--- config.mk ---
export PLATFORM = ihp-sg13g2
export DESIGN_NAME = alu_share_ctrl_flat
export DESIGN_NICKNAME = d
export VERILOG_FILES = /design/src/rtl/alu_share_if.sv /design/src/rtl/alu_share_ctrl.sv /design/src/flat_wrapper.sv
export SDC_FILE = /design/constraint.sdc
export NUM_CORES = 1
export LEC_CHECK = 0
export ABC_AREA = 1
export BUFFER_PORTS_ARGS = -buffer_cell sg13g2_buf_2
export CORE_MARGIN = 17
export CORE_UTILIZATION = 42
export DETAILED_ROUTE_END_ITERATION = 8
export GPL_ROUTABILITY_DRIVEN = 1
export HOLD_SLACK_MARGIN = 0.06
export PLACE_DENSITY = 0.78
export SYNTH_ARGS = -nofsm -noshare
export SYNTH_HDL_FRONTEND = slang
export SYNTH_SLANG_ARGS = --single-unit
--- constraint.sdc ---
create_clock -name clk -period 1 [get_ports clk]
set_clock_uncertainty 0.2 [all_clocks]
set_input_delay 0.15 -clock clk [delete_from_list [all_inputs] [get_ports clk]]
set_output_delay 0.15 -clock clk [all_outputs]
set_load 0.05 [all_outputs]
--- src/rtl/alu_share_if.sv ---
// Bundle between the two ALU requesters, the shared ALU and the response consumer.
// The slave side belongs to the controller; the master side belongs to requesters, the ALU and the consumer.
interface alu_share_if #(
  parameter int unsigned DATA_W = 32,
  parameter int unsigned OP_W   = 6
);
  logic              req0_valid;
  logic              req0_ready;
  logic [OP_W-1:0]   req0_op;
  logic [DATA_W-1:0] req0_a;
  logic [DATA_W-1:0] req0_b;
  logic              req1_valid;
  logic              req1_ready;
  logic [OP_W-1:0]   req1_op;
  logic [DATA_W-1:0] req1_a;
  logic [DATA_W-1:0] req1_b;
  logic [OP_W-1:0]   alu_op;
  logic [DATA_W-1:0] alu_a;
  logic [DATA_W-1:0] alu_b;
  logic [DATA_W-1:0] alu_result;
  logic              rsp_valid;
  logic              rsp_ready;
  logic              rsp_id;
  logic [DATA_W-1:0] rsp_data;
  logic              rsp_wen;

  modport slave (
    input  req0_valid, req0_op, req0_a, req0_b,
    input  req1_valid, req1_op, req1_a, req1_b,
    input  alu_result, rsp_ready,
    output req0_ready, req1_ready,
    output alu_op, alu_a, alu_b,
    output rsp_valid, rsp_id, rsp_data, rsp_wen
  );

  modport master (
    output req0_valid, req0_op, req0_a, req0_b,
    output req1_valid, req1_op, req1_a, req1_b,
    output alu_result, rsp_ready,
    input  req0_ready, req1_ready,
    input  alu_op, alu_a, alu_b,
    input  rsp_valid, rsp_id, rsp_data, rsp_wen
  );
endinterface

--- src/rtl/alu_share_ctrl.sv ---
// Arbitrates one combinational ALU between two requesters and returns the result
// tagged with the owner's ID, plus the MOVN/MOVZ write-enable.
module alu_share_ctrl #(
  parameter int unsigned DATA_W     = 32,
  parameter int unsigned OP_W       = 6,
  parameter int unsigned PRIO_FIXED = 0
) (
  input  logic        clk,
  input  logic        reset_n,
  alu_share_if.slave  bus
);
  localparam logic [OP_W-1:0] OP_AND  = OP_W'(6'b100100);
  localparam logic [OP_W-1:0] OP_MOVN = OP_W'(6'b001011);
  localparam logic [OP_W-1:0] OP_MOVZ = OP_W'(6'b001010);

  typedef enum logic [1:0] {IDLE, ISSUE, HOLD} state_e;

  state_e            state_q, state_d;
  logic [OP_W-1:0]   alu_op_q, alu_op_d;
  logic [DATA_W-1:0] alu_a_q, alu_a_d;
  logic [DATA_W-1:0] alu_b_q, alu_b_d;
  logic              pend_id_q, pend_id_d;
  logic              last_grant_q, last_grant_d;
  logic              rsp_valid_q, rsp_valid_d;
  logic              rsp_id_q, rsp_id_d;
  logic [DATA_W-1:0] rsp_data_q, rsp_data_d;
  logic              rsp_wen_q, rsp_wen_d;

  logic can_accept;
  logic grant1;
  logic accept;
  logic move_fail;

  // Arbitration: a lone requester always wins; ties go by policy.
  always_comb begin
    can_accept = (state_q == IDLE) | ((state_q == HOLD) & bus.rsp_ready);
    if (bus.req0_valid & bus.req1_valid) begin
      grant1 = (PRIO_FIXED != 0) ? 1'b0 : ~last_grant_q;
    end else begin
      grant1 = bus.req1_valid;
    end
    accept         = can_accept & (bus.req0_valid | bus.req1_valid);
    bus.req0_ready = accept & ~grant1;
    bus.req1_ready = accept & grant1;
    move_fail = ((alu_op_q == OP_MOVN) & (alu_b_q == '0)) |
                ((alu_op_q == OP_MOVZ) & (alu_b_q != '0));
  end

  always_comb begin
    state_d      = state_q;
    alu_op_d     = alu_op_q;
    alu_a_d      = alu_a_q;
    alu_b_d      = alu_b_q;
    pend_id_d    = pend_id_q;
    last_grant_d = last_grant_q;
    rsp_valid_d  = rsp_valid_q;
    rsp_id_d     = rsp_id_q;
    rsp_data_d   = rsp_data_q;
    rsp_wen_d    = rsp_wen_q;

    unique case (state_q)
      IDLE, HOLD: begin
        if (state_q == HOLD && bus.rsp_ready) begin
          rsp_valid_d = 1'b0;
          state_d     = IDLE;
        end
        if (accept) begin
          alu_op_d     = grant1 ? bus.req1_op : bus.req0_op;
          alu_a_d      = grant1 ? bus.req1_a  : bus.req0_a;
          alu_b_d      = grant1 ? bus.req1_b  : bus.req0_b;
          pend_id_d    = grant1;
          last_grant_d = grant1;
          state_d      = ISSUE;
        end
      end
      ISSUE: begin
        rsp_data_d  = bus.alu_result;
        rsp_id_d    = pend_id_q;
        rsp_valid_d = 1'b1;
        rsp_wen_d   = ~move_fail;
        state_d     = HOLD;
      end
      default: state_d = IDLE;
    endcase
  end

  always_ff @(posedge clk) begin
    if (!reset_n) begin
      state_q      <= IDLE;
      alu_op_q     <= OP_AND;
      alu_a_q      <= '0;
      alu_b_q      <= '0;
      pend_id_q    <= 1'b0;
      last_grant_q <= 1'b1;
      rsp_valid_q  <= 1'b0;
      rsp_id_q     <= 1'b0;
      rsp_data_q   <= '0;
      rsp_wen_q    <= 1'b0;
    end else begin
      state_q      <= state_d;
      alu_op_q     <= alu_op_d;
      alu_a_q      <= alu_a_d;
      alu_b_q      <= alu_b_d;
      pend_id_q    <= pend_id_d;
      last_grant_q <= last_grant_d;
      rsp_valid_q  <= rsp_valid_d;
      rsp_id_q     <= rsp_id_d;
      rsp_data_q   <= rsp_data_d;
      rsp_wen_q    <= rsp_wen_d;
    end
  end

  assign bus.alu_op    = alu_op_q;
  assign bus.alu_a     = alu_a_q;
  assign bus.alu_b     = alu_b_q;
  assign bus.rsp_valid = rsp_valid_q;
  assign bus.rsp_id    = rsp_id_q;
  assign bus.rsp_data  = rsp_data_q;
  assign bus.rsp_wen   = rsp_wen_q;
endmodule
--- src/flat_wrapper.sv ---
// flat-port wrapper written by rule: the top's interface ports become plain ports
module alu_share_ctrl_flat 
#(
  parameter int unsigned DATA_W     = 32,
  parameter int unsigned OP_W       = 6,
  parameter int unsigned PRIO_FIXED = 0
)
  (clk, reset_n, bus_req0_valid, bus_req0_op, bus_req0_a, bus_req0_b, bus_req1_valid, bus_req1_op, bus_req1_a, bus_req1_b, bus_alu_result, bus_rsp_ready, bus_req0_ready, bus_req1_ready, bus_alu_op, bus_alu_a, bus_alu_b, bus_rsp_valid, bus_rsp_id, bus_rsp_data, bus_rsp_wen);
  alu_share_if #(.DATA_W(DATA_W), .OP_W(OP_W)) bus_i ();
  input  logic clk;
  input  logic reset_n;
  input wire logic [$bits(bus_i.req0_valid)-1:0] bus_req0_valid;
  input wire logic [$bits(bus_i.req0_op)-1:0] bus_req0_op;
  input wire logic [$bits(bus_i.req0_a)-1:0] bus_req0_a;
  input wire logic [$bits(bus_i.req0_b)-1:0] bus_req0_b;
  input wire logic [$bits(bus_i.req1_valid)-1:0] bus_req1_valid;
  input wire logic [$bits(bus_i.req1_op)-1:0] bus_req1_op;
  input wire logic [$bits(bus_i.req1_a)-1:0] bus_req1_a;
  input wire logic [$bits(bus_i.req1_b)-1:0] bus_req1_b;
  input wire logic [$bits(bus_i.alu_result)-1:0] bus_alu_result;
  input wire logic [$bits(bus_i.rsp_ready)-1:0] bus_rsp_ready;
  output wire logic [$bits(bus_i.req0_ready)-1:0] bus_req0_ready;
  output wire logic [$bits(bus_i.req1_ready)-1:0] bus_req1_ready;
  output wire logic [$bits(bus_i.alu_op)-1:0] bus_alu_op;
  output wire logic [$bits(bus_i.alu_a)-1:0] bus_alu_a;
  output wire logic [$bits(bus_i.alu_b)-1:0] bus_alu_b;
  output wire logic [$bits(bus_i.rsp_valid)-1:0] bus_rsp_valid;
  output wire logic [$bits(bus_i.rsp_id)-1:0] bus_rsp_id;
  output wire logic [$bits(bus_i.rsp_data)-1:0] bus_rsp_data;
  output wire logic [$bits(bus_i.rsp_wen)-1:0] bus_rsp_wen;
  assign bus_i.req0_valid = bus_req0_valid;
  assign bus_i.req0_op = bus_req0_op;
  assign bus_i.req0_a = bus_req0_a;
  assign bus_i.req0_b = bus_req0_b;
  assign bus_i.req1_valid = bus_req1_valid;
  assign bus_i.req1_op = bus_req1_op;
  assign bus_i.req1_a = bus_req1_a;
  assign bus_i.req1_b = bus_req1_b;
  assign bus_i.alu_result = bus_alu_result;
  assign bus_i.rsp_ready = bus_rsp_ready;
  assign bus_req0_ready = bus_i.req0_ready;
  assign bus_req1_ready = bus_i.req1_ready;
  assign bus_alu_op = bus_i.alu_op;
  assign bus_alu_a = bus_i.alu_a;
  assign bus_alu_b = bus_i.alu_b;
  assign bus_rsp_valid = bus_i.rsp_valid;
  assign bus_rsp_id = bus_i.rsp_id;
  assign bus_rsp_data = bus_i.rsp_data;
  assign bus_rsp_wen = bus_i.rsp_wen;
  alu_share_ctrl #(.DATA_W(DATA_W), .OP_W(OP_W), .PRIO_FIXED(PRIO_FIXED)) u_core (.clk(clk), .reset_n(reset_n), .bus(bus_i));
endmodule
==> results of run 1 <==
==> synth_stat cells <==
master	number	area share [%]
inv_1	37	2.2
buf_8	9	2.4
nor3_1	3	0.30
a21oi_2	1	0.16
nand2_1	86	6.9
a22oi_1	69	8.3
buf_4	2	0.32
nor2_1	24	1.9
nor2b_1	1	0.10
buf_2	15	1.5
nor2b_2	1	0.14
nor2_2	1	0.12
xnor2_1	1	0.16
tiehi	1	0.081
o21ai_1	35	3.5
nand3_1	3	0.30
a21oi_1	106	11
dfrbpq_1	109	59
inv_2	1	0.081
buf_1	17	1.4
==> through the flow <==
stage	setup TNS (ns)	setup WS [ns]	cells	hold WS (ns)
floorplan	-5.72	-0.0870	630	0.0645
global placement	-22.55	-0.287	983	0.0733
detailed placement	-24.53	-0.322	983	0.0781
CTS	-22.43	-0.345	1196	-0.0563
==> cell families after synthesis <==
group                  Yosys count  share of synthesized area (%)
AO/OA/AOI/OAI                  211                           22.7
AND/OR/NAND/NOR                119                           9.84
flip-flops                     109                           59.3
buffers and inverters           81                           7.88
XOR/XNOR                         1                          0.161
other                            1                         0.0807
==> what timing repair did <==
action / in CTS
gates resized for setup: 122
endpoints found under the setup margin: 185
pin swaps: 8
hold buffers: 176
endpoints found under the hold margin: 107
setup buffers: 7
==> reports/results.txt, run 1 <==
status = aborted with a tool error
last flow stage reached = 5_1_grt
First Err = [ERROR DPL-0038] Utilization greater than 100%, impossible to legalize
die width = 180 µm
syn_area_per_cell = 17.2 µm²
Max Buffers Root-to-Sink = 2
IO buf count = 283
Mapped Area = 9000 µm²
clock sink total = 109
die height = 180 µm
Syn Inst Count = 522
H-tree depth = 4
gpl congestion = 0.584
placed instance area = 13,200 µm²
# IOs = 284
initial core utilization = 42.9%
Final HPWL DP = 21.0 mm
Rows = 38
CTS root buffer = buf_8
Seq/Total Area, Yosys = 59.3%
end pin of the worst setup path after global-route repair = bus_req0_ready
Synth cell types = 20
CTS Buf Count = 17
warnings from Yosys = 1
largest net degree at the start of global routing = 17
Worst EP kind = top-level output
number of synthesized register bits = 109
==> run 2, diff against run 1 <==
- CORE_UTILIZATION: 42 -> 40
- HOLD_SLACK_MARGIN: 0.06 -> default
- PLACE_DENSITY: 0.78 -> default
- PLACE_DENSITY_LB_ADDON: default -> 0.15
- clock period: 1 -> 1.3 ns (I/O delays scaled with it)
==> reports/results.txt, run 2 <==
status = complete, but fails checks (was aborted with a tool error)
failing checks = fanout limit, setup timing
Core Util, Final = 80.0%
Synth cell types = 20 (unchanged)
clock sink total = 109 (unchanged)
clk slew on worst S/H paths = 0.03 ns
CP arrival = 1.33 ns
Final HPWL DP = 21.5 mm (was 21.0 mm)
Synth top cells by count = 109 x dfrbpq_1, 106 x a21oi_1, 86 x nand2_1 (unchanged)
syn_area_per_cell = 17.2 µm² (unchanged)
f_max = 725 MHz
# diodes = 0
post-synth top area share = 59.3% (unchanged)
most frequent cells in the layout = 295 x buf_2, 174 x dlygate4sd3_1, 109 x tiehi
HP Class = in -> reg
Worst-Skew Late Latency = 0.29 ns
Seq/Total Area, Yosys = 59.3% (unchanged)
Primary FF master, synth = dfrbpq_1 (unchanged)
critical path class = reg -> reg
wire length per cell = 30.1 µm
normalized max-slew margin = 91.1%
fin crit period = 1.38 ns
max-fanout violation count = 1
DR vias/cell = 5.61
Crit Path Max Fanout = 5
Mapped Area = 9000 µm² (unchanged)
# DRC = 0
CTS tree = done
most common cell in the synthesized netlist = dfrbpq_1 (unchanged)
IO buf count = 283 (unchanged)
Rows = 39 (was 38)
CTS Buf Count = 17 (unchanged)
WHS = 0.0506 ns
unrepaired setup endpoints after global routing = yes
post-detailed-routing wire length = 35.2 mm
initial core utilization = 40.9% (was 42.9%)
overall power = 0.0103 W
Max Buffers Root-to-Sink = 2 (unchanged)
DRT Pass-1 Iters = 4
DRT iter0 DRCs = 698
register area = 5340 µm²
H-tree depth = 4 (unchanged)
Layout Area Growth over Synthesis = 95.6%
warnings from Yosys = 1 (unchanged)
Worst Slack Setup Final = -0.0795 ns
gpl congestion = 0.603 (was 0.584)
P per Cell Area = 583 nW/µm²
Design Area, Final = 17,600 µm²
vias in the first global route = 6,524
total negative slack = -1.68 ns
die outline area = 33,900 µm²
GRT Total Usage = 13.0%
Tap Cells = 0
share of layout cells above drive strength 1 = 35.7%
# setup viols final = 53
multi-input logic area = 3180 µm²
Routed Antenna Nets = 0
first-pass GRT wire length = 49.1 mm
CP startpoint kind = flop
P_leak = 485 nW
Hold Vio Cnt, Final = 0
Max IR drop VDD = 13,200 µV
area leader, netlist = dfrbpq_1 (unchanged)
core box area = 22,000 µm²
Overflow after GRT = 0
top cells by area, synth = dfrbpq_1 59%, a21oi_1 11%, a22oi_1 8.3% (unchanged)
die height = 184 µm (was 180 µm)
Slew @ Worst Pin = 0.224 ns
# IOs = 284 (unchanged)
max-cap viol count = 0
Crit path required time = 1.25 ns
largest net degree at the start of global routing = 17
initial antenna violation count = 0
Syn Inst Count = 522 (unchanged)
Layout fillers = 783
via count = 6,563
Crit. End Element = flop
Max Transition Viols Final = 0
Layout Nets = 1,346
number of synthesized register bits = 109 (unchanged)
most common cell after layout, fill and taps aside = buf_2
CTS root buffer = buf_8 (unchanged)
placed instance area = 12,800 µm² (was 13,200 µm²)
Final Cycle Share = 106%
die width = 184 µm (was 180 µm)
==> run 2: cell counts after synthesis <==
No cell type changed its count.
==> run 2: critical path: stages, from the launching register on <==
cell      delay (ns)
dfrbpq_2        0.19
a21oi_2         0.08
o21ai_1         0.13
nor2b_2         0.11
buf_8           0.10
buf_1           0.08
buf_8           0.08
buf_8           0.07
a22oi_1         0.06
a21oi_1         0.13
==> run 2: area by class of cell <==
| cell class | count | area share [%] |
|---|---|---|
| multi-input combinational | 331 | 18.0 |
| sequential | 109 | 30.3 |
| timing repair buffer | 563 | 41.6 |
| clock inverter | 3 | 0.0927 |
| inverter | 38 | 1.18 |
| tie | 109 | 4.49 |
| clock buffer | 17 | 4.26 |
==> run 2: kinds of logic (layout without fill, tap and decap cells) <==
group	count (synthesis)	in the layout	synth area share (%)
other	1	109	0.0807
AOI/OAI and AO/OA	211	211	22.7
buffers and inverters	81	621	7.88
xor gates and xnor gates	1	1	0.161
and+or+nand+nor	119	119	9.84
DFF	109	109	59.3
==> run 2: routing by layer <==
metal   track usage, %  wire [µm]
Metal2            34.2      18300
Metal3            17.8      13300
Metal4            2.20       3610
Metal5               0         14
==> run 2: metrics by stage <==
stage,worst slack (ns),cells
2_1_floorplan,0.107,630
3_3_place_gp,-0.0947,957
3_5_place_dp,-0.249,958
4_1_cts,-0.0819,1161
5_1_grt,-0.171,1170
6_report,-0.0795,1170
==> run 2: final timing paths <==
path                                             start                endpoint  slack, ns  depth (start not counted)
worst min register to register  u_core.bus.rsp_data[5]  u_core.bus.rsp_data[5]       0.09                          2
worst max register to register       u_core.state_q[1]    u_core.bus.alu_a[21]      -0.08                          9
worst max-delay path                 u_core.state_q[1]    u_core.bus.alu_a[21]      -0.08                          9
worst min-delay path                     bus_rsp_ready    u_core.bus.rsp_valid       0.05                          5
==> run 2: report_power, final <==
part	internal (W)	switching, W
Clock	0.00185	0.000946
Combinational	0.00116	0.00126
Sequential	0.00491	0.000137
==> run 2: timing repair <==
item	in CTS	in global routing
setup endpoints to repair	42	75
setup buffers	10	11
pin swaps	11	22
resized for setup	51	83
hold endpoints to repair	105	0
hold buffers	174	0
Note: power is estimated with default switching activity, not from simulation.
==> run 3, diff against run 2 <==
- ABC_AREA: 1 -> default
- ABC_CLOCK_PERIOD_IN_PS: default -> 1300
==> reports/results.txt, run 3 <==
status = complete, but fails checks (unchanged)
failing checks = fanout limit, setup timing (unchanged)
gpl congestion = 0.582 (was 0.603)
Tap Cells = 0 (unchanged)
Worst Setup EP = bus_req0_ready (was u_core.bus.alu_a[21])
Slew @ Worst Pin = 0.257 ns (was 0.224 ns)
Seq/Total Area, Yosys = 54.2% (was 59.3%)
CTS Buf Count = 17 (unchanged)
most common cell after layout, fill and taps aside = buf_2 (unchanged)
P per Cell Area = 576 nW/µm² (was 583 nW/µm²)
CP arrival = 0.91 ns (was 1.33 ns)
Worst Reg-to-Reg Cells = 8 (was 9)
DR vias/cell = 5.41 (was 5.61)
Synth cell types = 26 (was 20)
# IOs = 284 (unchanged)
CP startpoint = u_core.state_q[1] (unchanged)
Worst-Skew Late Latency = 0.30 ns (was 0.29 ns)
Max IR drop VDD = 20,300 µV (was 13,200 µV)
initial antenna violation count = 0 (unchanged)
f_max = 768 MHz (was 725 MHz)
critical path class = reg -> out (was reg -> reg)
Max Transition Viols Final = 0 (unchanged)
Mapped Area = 9860 µm² (was 9000 µm²)
Reg power frac = 50.1% (was 49.2%)
max-fanout violation count = 1 (unchanged)
H-tree depth = 4 (unchanged)
Synth top cells by count = 109 x dfrbpq_1, 70 x a22oi_1, 67 x a21oi_2, 67 x nand2_2 (was 109 x dfrbpq_1, 106 x a21oi_1, 86 x nand2_1)
die width = 191 µm (was 184 µm)
Worst Slack Setup Final = -0.00276 ns (was -0.0795 ns)
# diodes = 0 (unchanged)
IO buf count = 283 (unchanged)
Crit. End Element = output port (was flop)
Worst R2R Start = u_core.state_q[1] (unchanged)
top cells by area, synth = dfrbpq_1 54%, a21oi_2 9.9%, a22oi_1 7.7% (was dfrbpq_1 59%, a21oi_1 11%, a22oi_1 8.3%)
Reg2Reg Setup Slack = 0.03 ns (was -0.08 ns)
Hold Vio Cnt, Final = 0 (unchanged)
warnings from Yosys = 1 (unchanged)
combinational fraction of design power = 21.9% (was 23.5%)
Routed Antenna Nets = 0 (unchanged)
core box area = 24,300 µm² (was 22,000 µm²)
first-pass GRT wire length = 47.8 mm (was 49.1 mm)
post-detailed-routing wire length = 32.6 mm (was 35.2 mm)
Pint = 0.00775 W (was 0.00792 W)
clk slew on worst S/H paths = 0.03 ns (about the same)
Inst Count DP = 935 (was 958)
normalized max-slew margin = 89.8% (was 91.1%)
largest net degree at the start of global routing = 17 (unchanged)
die outline area = 36,500 µm² (was 33,900 µm²)
vias in the first global route = 6,334 (was 6,524)
Max Buffers Root-to-Sink = 2 (unchanged)
CP startpoint kind = flop (unchanged)
Crit Path Max Fanout = 2 (was 5)
sw frac = 22.8% (about the same)
P_leak = 614 nW (was 485 nW)
initial core utilization = 40.7% (was 40.9%)
most common cell in the synthesized netlist = dfrbpq_1 (unchanged)
most frequent cells in the layout = 300 x buf_2, 174 x dlygate4sd3_1, 109 x tiehi (was 295 x buf_2, 174 x dlygate4sd3_1, 109 x tiehi)
total negative slack = -0.00276 ns (was -1.68 ns)
Clk network pwr share = 28.1% (was 27.2%)
CTS tree = done (unchanged)
clock sink total = 109 (unchanged)
switching pwr = 0.00229 W (was 0.00234 W)
register area = 5350 µm² (was 5340 µm²)
critical register-to-register path endpoint = u_core.bus.alu_a[20] (was u_core.bus.alu_a[21])
max-cap viol count = 0 (unchanged)
via count = 6,144 (was 6,563)
Crit path required time = 0.90 ns (was 1.25 ns)
# DRC = 0 (unchanged)
multi-input logic area = 3780 µm² (was 3180 µm²)
DRT iter0 DRCs = 379 (was 698)
Layout fillers = 1,027 (was 783)
unrepaired setup endpoints after global routing = yes (unchanged)
# setup viols final = 1 (was 53)
area leader, netlist = dfrbpq_1 (unchanged)
wire length per cell = 28.7 µm (was 30.1 µm)
HP Class = reg -> reg (was in -> reg)
Syn Inst Count = 504 (was 522)
Rows = 41 (was 39)
Overflow after GRT = 0 (unchanged)
syn_area_per_cell = 19.6 µm² (was 17.2 µm²)
Layout Nets = 1,312 (was 1,346)
Final Non-Filler Cells = 1,136 (was 1,170)
Final Cycle Share = 100% (was 106%)
Layout Area Growth over Synthesis = 76.7% (was 95.6%)
DRT Pass-1 Iters = 4 (unchanged)
GRT Total Usage = 11.7% (was 13.0%)
number of synthesized register bits = 109 (unchanged)
Final HPWL DP = 22.2 mm (was 21.5 mm)
Primary FF master, synth = dfrbpq_1 (unchanged)
CTS root buffer = buf_8 (unchanged)
post-synth top area share = 54.2% (was 59.3%)
die height = 191 µm (was 184 µm)
fin crit period = 1.30 ns (was 1.38 ns)
share of layout cells above drive strength 1 = 44.6% (was 35.7%)
-- run 3: how the worst min path moves through the flow --
stage	slack, ns	end	cells past startpoint	startpoint
after floorplan	0.07	u_core.bus.rsp_id	2	u_core.pend_id_q
after global placement	0.09	u_core.bus.rsp_id	2	u_core.pend_id_q
after detailed placement	0.09	u_core.bus.rsp_id	2	u_core.pend_id_q
after CTS	0.10	u_core.bus.rsp_id	2	u_core.pend_id_q
after global routing	0.11	u_core.bus.rsp_id	2	u_core.pend_id_q
final	0.09	u_core.bus.rsp_id	2	u_core.pend_id_q
-- run 3: power groups by stage --
stage / clock [W] / sequential [W] / combinational [W]
global route: 0.00300 / 0.00504 / 0.00232
detailed placement: 0 / 0.00504 / 0.00174
floorplan: 0 / 0.00543 / 0.000742
finish: 0.00282 / 0.00502 / 0.00220
CTS: 0.00288 / 0.00500 / 0.00211
global placement: 0 / 0.00503 / 0.00172
-- run 3: cells by family (layout without fill, tap and decap cells) --
group / count (synthesis) / after routing / share of synthesized area [%]
other: 1 / 109 / 0.0736
buffers and inverters: 52 / 576 / 8.41
XOR/XNOR: 1 / 1 / 0.147
flip-flops: 109 / 109 / 54.2
AND/OR/NAND/NOR: 131 / 131 / 12.9
AO/OA/AOI/OAI: 210 / 210 / 24.3
-- run 3: routing by layer --
layer	wire, µm	global-route usage (%)
Metal3	13200	16.8
Metal2	17900	31.0
Metal5	0	0
Metal4	1450	0.587
-- run 3: what timing repair did --
item,in CTS,in global routing
pin swaps,7,11
setup endpoints to repair,2,98
endpoints found under the hold margin,106,0
setup buffers,8,1
hold buffers,174,0
resized for setup,19,26
-- run 3: cell type report --
| class | instances | share of cell area (%) |
|---|---|---|
| clock inverter | 3 | 0.0938 |
| clock buffer | 17 | 4.30 |
| tie | 109 | 4.54 |
| timing repair buffer | 550 | 38.4 |
| multi-input combinational | 342 | 21.7 |
| sequential | 109 | 30.7 |
| inverter | 6 | 0.229 |
-- run 3: worst max-delay path: stages (launching register included) --
cell and delay, ns:
dfrbpq_1 0.18, nand2b_2 0.04, nand3_1 0.10, nor2_2 0.11, buf_8 0.10, buf_16 0.07
-- run 3: metrics by stage --
stage	worst slack (ns)	total power, W	cell area, µm²	util [%]	hold WS, ns
2_1_floorplan	0.0853	0.00617	10600	-	0.0740
3_3_place_gp	-0.0464	0.00676	13500	55.6	0.0853
3_5_place_dp	-0.0710	0.00679	13500	55.6	0.0906
4_1_cts	-0.0210	0.0100	17200	71.1	0.103
5_1_grt	-0.120	0.0104	17400	71.8	0.109
6_report	-0.00276	0.0100	17400	71.8	0.0936
==> run 4, diff against run 3 <==
- BUFFER_PORTS_ARGS: -buffer_cell sg13g2_buf_2 -> default
- DONT_BUFFER_PORTS: default -> 1
- GPL_TIMING_DRIVEN: default -> 0
==> reports/results.txt, run 4 (synthesis gave the netlist of run 3 again) <==
status = complete, but fails checks (unchanged)
failing checks = fanout limit, setup timing (unchanged)
# setup viols final = 42 (was 1)
Final HPWL DP = 21.2 mm (was 22.2 mm)
Max Transition Viols Final = 0 (unchanged)
initial antenna violation count = 0 (unchanged)
# diodes = 0 (unchanged)
largest net degree at the start of global routing = 17 (unchanged)
CP arrival = 1.01 ns (was 0.91 ns)
Cell Chain, Critical Path = a21oi_2 -> and3_1 -> buf_8 -> buf_16 -> buf_16 -> buf_16 (was nand2b_2 -> nand3_1 -> nor2_2 -> buf_8 -> buf_16)
wire length per cell = 34.4 µm (was 28.7 µm)
Layout Nets = 1,056 (was 1,312)
Crit path required time = 0.90 ns (about the same)
via count = 5,236 (was 6,144)
# IOs = 284 (unchanged)
Max Buffers Root-to-Sink = 2 (unchanged)
initial core utilization = 40.7% (unchanged)
CP startpoint kind = flop (unchanged)
Max IR drop VDD = 5660 µV (was 20,300 µV)
fin crit period = 1.40 ns (was 1.30 ns)
CTS Buf Count = 17 (unchanged)
Crit. End Element = output port (unchanged)
Layout Area Growth over Synthesis = 61.4% (was 76.7%)
pre-CTS setup slack = -0.645 ns (was -0.0710 ns)
first-pass GRT wire length = 41.5 mm (was 47.8 mm)
P_leak = 706 nW (was 614 nW)
Tap Cells = 0 (unchanged)
Crit Path Max Fanout = 8 (was 2)
Metal4 WL = 1.04 mm (was 1.45 mm)
Slew @ Worst Pin = 0.340 ns (was 0.257 ns)
Routed Metal3 length = 13.1 mm (was 13.2 mm)
die width = 191 µm (unchanged)
f_max = 713 MHz (was 768 MHz)
share of layout cells above drive strength 1 = 29.3% (was 44.6%)
most common cell after layout, fill and taps aside = dlygate4sd3_1 (was buf_2)
Worst-Skew Late Latency = 0.30 ns (about the same)
Overflow after GRT = 0 (unchanged)
most frequent CP cell = buf_16
Hold Vio Cnt, Final = 0 (unchanged)
WL Metal2 = 16.2 mm (was 17.9 mm)
H-tree depth = 4 (unchanged)
GRT Total Usage = 10.3% (was 11.7%)
gpl congestion = 0.593 (was 0.582)
Final Cycle Share = 108% (was 100%)
DRT iter0 DRCs = 367 (was 379)
DR vias/cell = 5.95 (was 5.41)
CTS root buffer = buf_8 (unchanged)
critical path class = reg -> out (unchanged)
HP Class = in -> reg (was reg -> reg)
clk slew on worst S/H paths = 0.03 ns (about the same)
vias in the first global route = 5,178 (was 6,334)
unrepaired setup endpoints after global routing = yes (unchanged)
total negative slack = -0.797 ns (was -0.00276 ns)
max-fanout violation count = 1 (unchanged)
P per Cell Area = 631 nW/µm² (was 576 nW/µm²)
IO buf count = 0 (was 283)
CTS tree = done (unchanged)
core box area = 24,300 µm² (unchanged)
Crit-path slowest cell = dfrbpq_2 (was dfrbpq_1)
most frequent cells in the layout = 177 x dlygate4sd3_1, 109 x tiehi, 76 x dfrbpq_1 (was 300 x buf_2, 174 x dlygate4sd3_1, 109 x tiehi)
Worst Slack Setup Final = -0.103 ns (was -0.00276 ns)
# DRC = 0 (unchanged)
Routed Antenna Nets = 0 (unchanged)
post-detailed-routing wire length = 30.3 mm (was 32.6 mm)
Layout fillers = 1,072 (was 1,027)
slowest stage delay, CP = 0.19 ns (was 0.18 ns)
DRT Pass-1 Iters = 4 (unchanged)
clock sink total = 109 (unchanged)
normalized max-slew margin = 86.4% (was 89.8%)
Rows = 41 (unchanged)
die height = 191 µm (unchanged)
max-cap viol count = 0 (unchanged)
die outline area = 36,500 µm² (unchanged)
-- run 4: changes by cell type in the layout (fill, tap and decap cells not counted), sizes merged --
cell | before | now
buf | 393 | 134
dlygate4sd3 | 174 | 177
-- run 4: metrics by stage --
| step | hold WS [ns] | power (W) | cells | util, % | cell area (µm²) |
|---|---|---|---|---|---|
| CTS | -0.226 | 0.00992 | 832 | 62.0 | 15000 |
| floorplan | 0.0740 | 0.00617 | 612 | - | 10600 |
| global placement | 0.0869 | 0.00639 | 612 | 43.9 | 10600 |
| detailed placement | 0.0868 | 0.00647 | 658 | 45.3 | 11000 |
| global route | 0.0625 | 0.0103 | 880 | 65.6 | 15900 |
| finish | 0.0410 | 0.0100 | 880 | 65.6 | 15900 |
-- run 4: per-layer routing --
metal	global-route usage [%]	up-vias	part of all wire (%)
Metal1	-	2542	-
Metal2	25.9	2537	53
Metal3	16.3	157	43
Metal4	0.269	0	3.4
Metal5	0	-	0
-- run 4: final timing paths --
path                                  to  cells after the start  slack, ns                 from
setup / recovery          bus_req1_ready                      6      -0.10  u_core.last_grant_q
hold / removal    u_core.bus.rsp_data[1]                      4       0.04              reset_n
setup reg to reg    u_core.bus.alu_b[25]                     10      -0.05    u_core.state_q[1]
hold reg to reg        u_core.bus.rsp_id                      2       0.10     u_core.pend_id_q
-- run 4: power breakdown --
part | switching (W) | total (W) | internal [W]
sequential | 0.000607 | 0.00552 | 0.00491
clock | 0.000968 | 0.00282 | 0.00185
combinational | 0.000688 | 0.00171 | 0.00102
total | 0.00226 | 0.0100 | 0.00778
-- run 4: layout make-up --
cell class | instances | area [µm²] | share of cell area, %
buffer | 41 | 829 | 5.21
clock buffer | 17 | 749 | 4.71
clock inverter | 3 | 16.3 | 0.103
inverter | 6 | 38.1 | 0.239
multi-input combinational | 342 | 3750 | 23.5
sequential | 109 | 5400 | 33.9
tie | 109 | 791 | 4.97
timing repair buffer | 253 | 4340 | 27.3
-- run 4: what timing repair did --
action	in CTS	in global routing
setup endpoints to repair	106	99
resized for setup	129	35
pin swaps	32	10
setup buffers	20	14
hold buffers	139	38
hold endpoints to repair	107	39
-- run 4: critical path, delay by kind of cell (launching register included) --
kind | cells | cell delay [ns]
compound gates | 1 | 0.09
simple gates | 1 | 0.14
flops | 1 | 0.19
buf+inv | 4 | 0.28
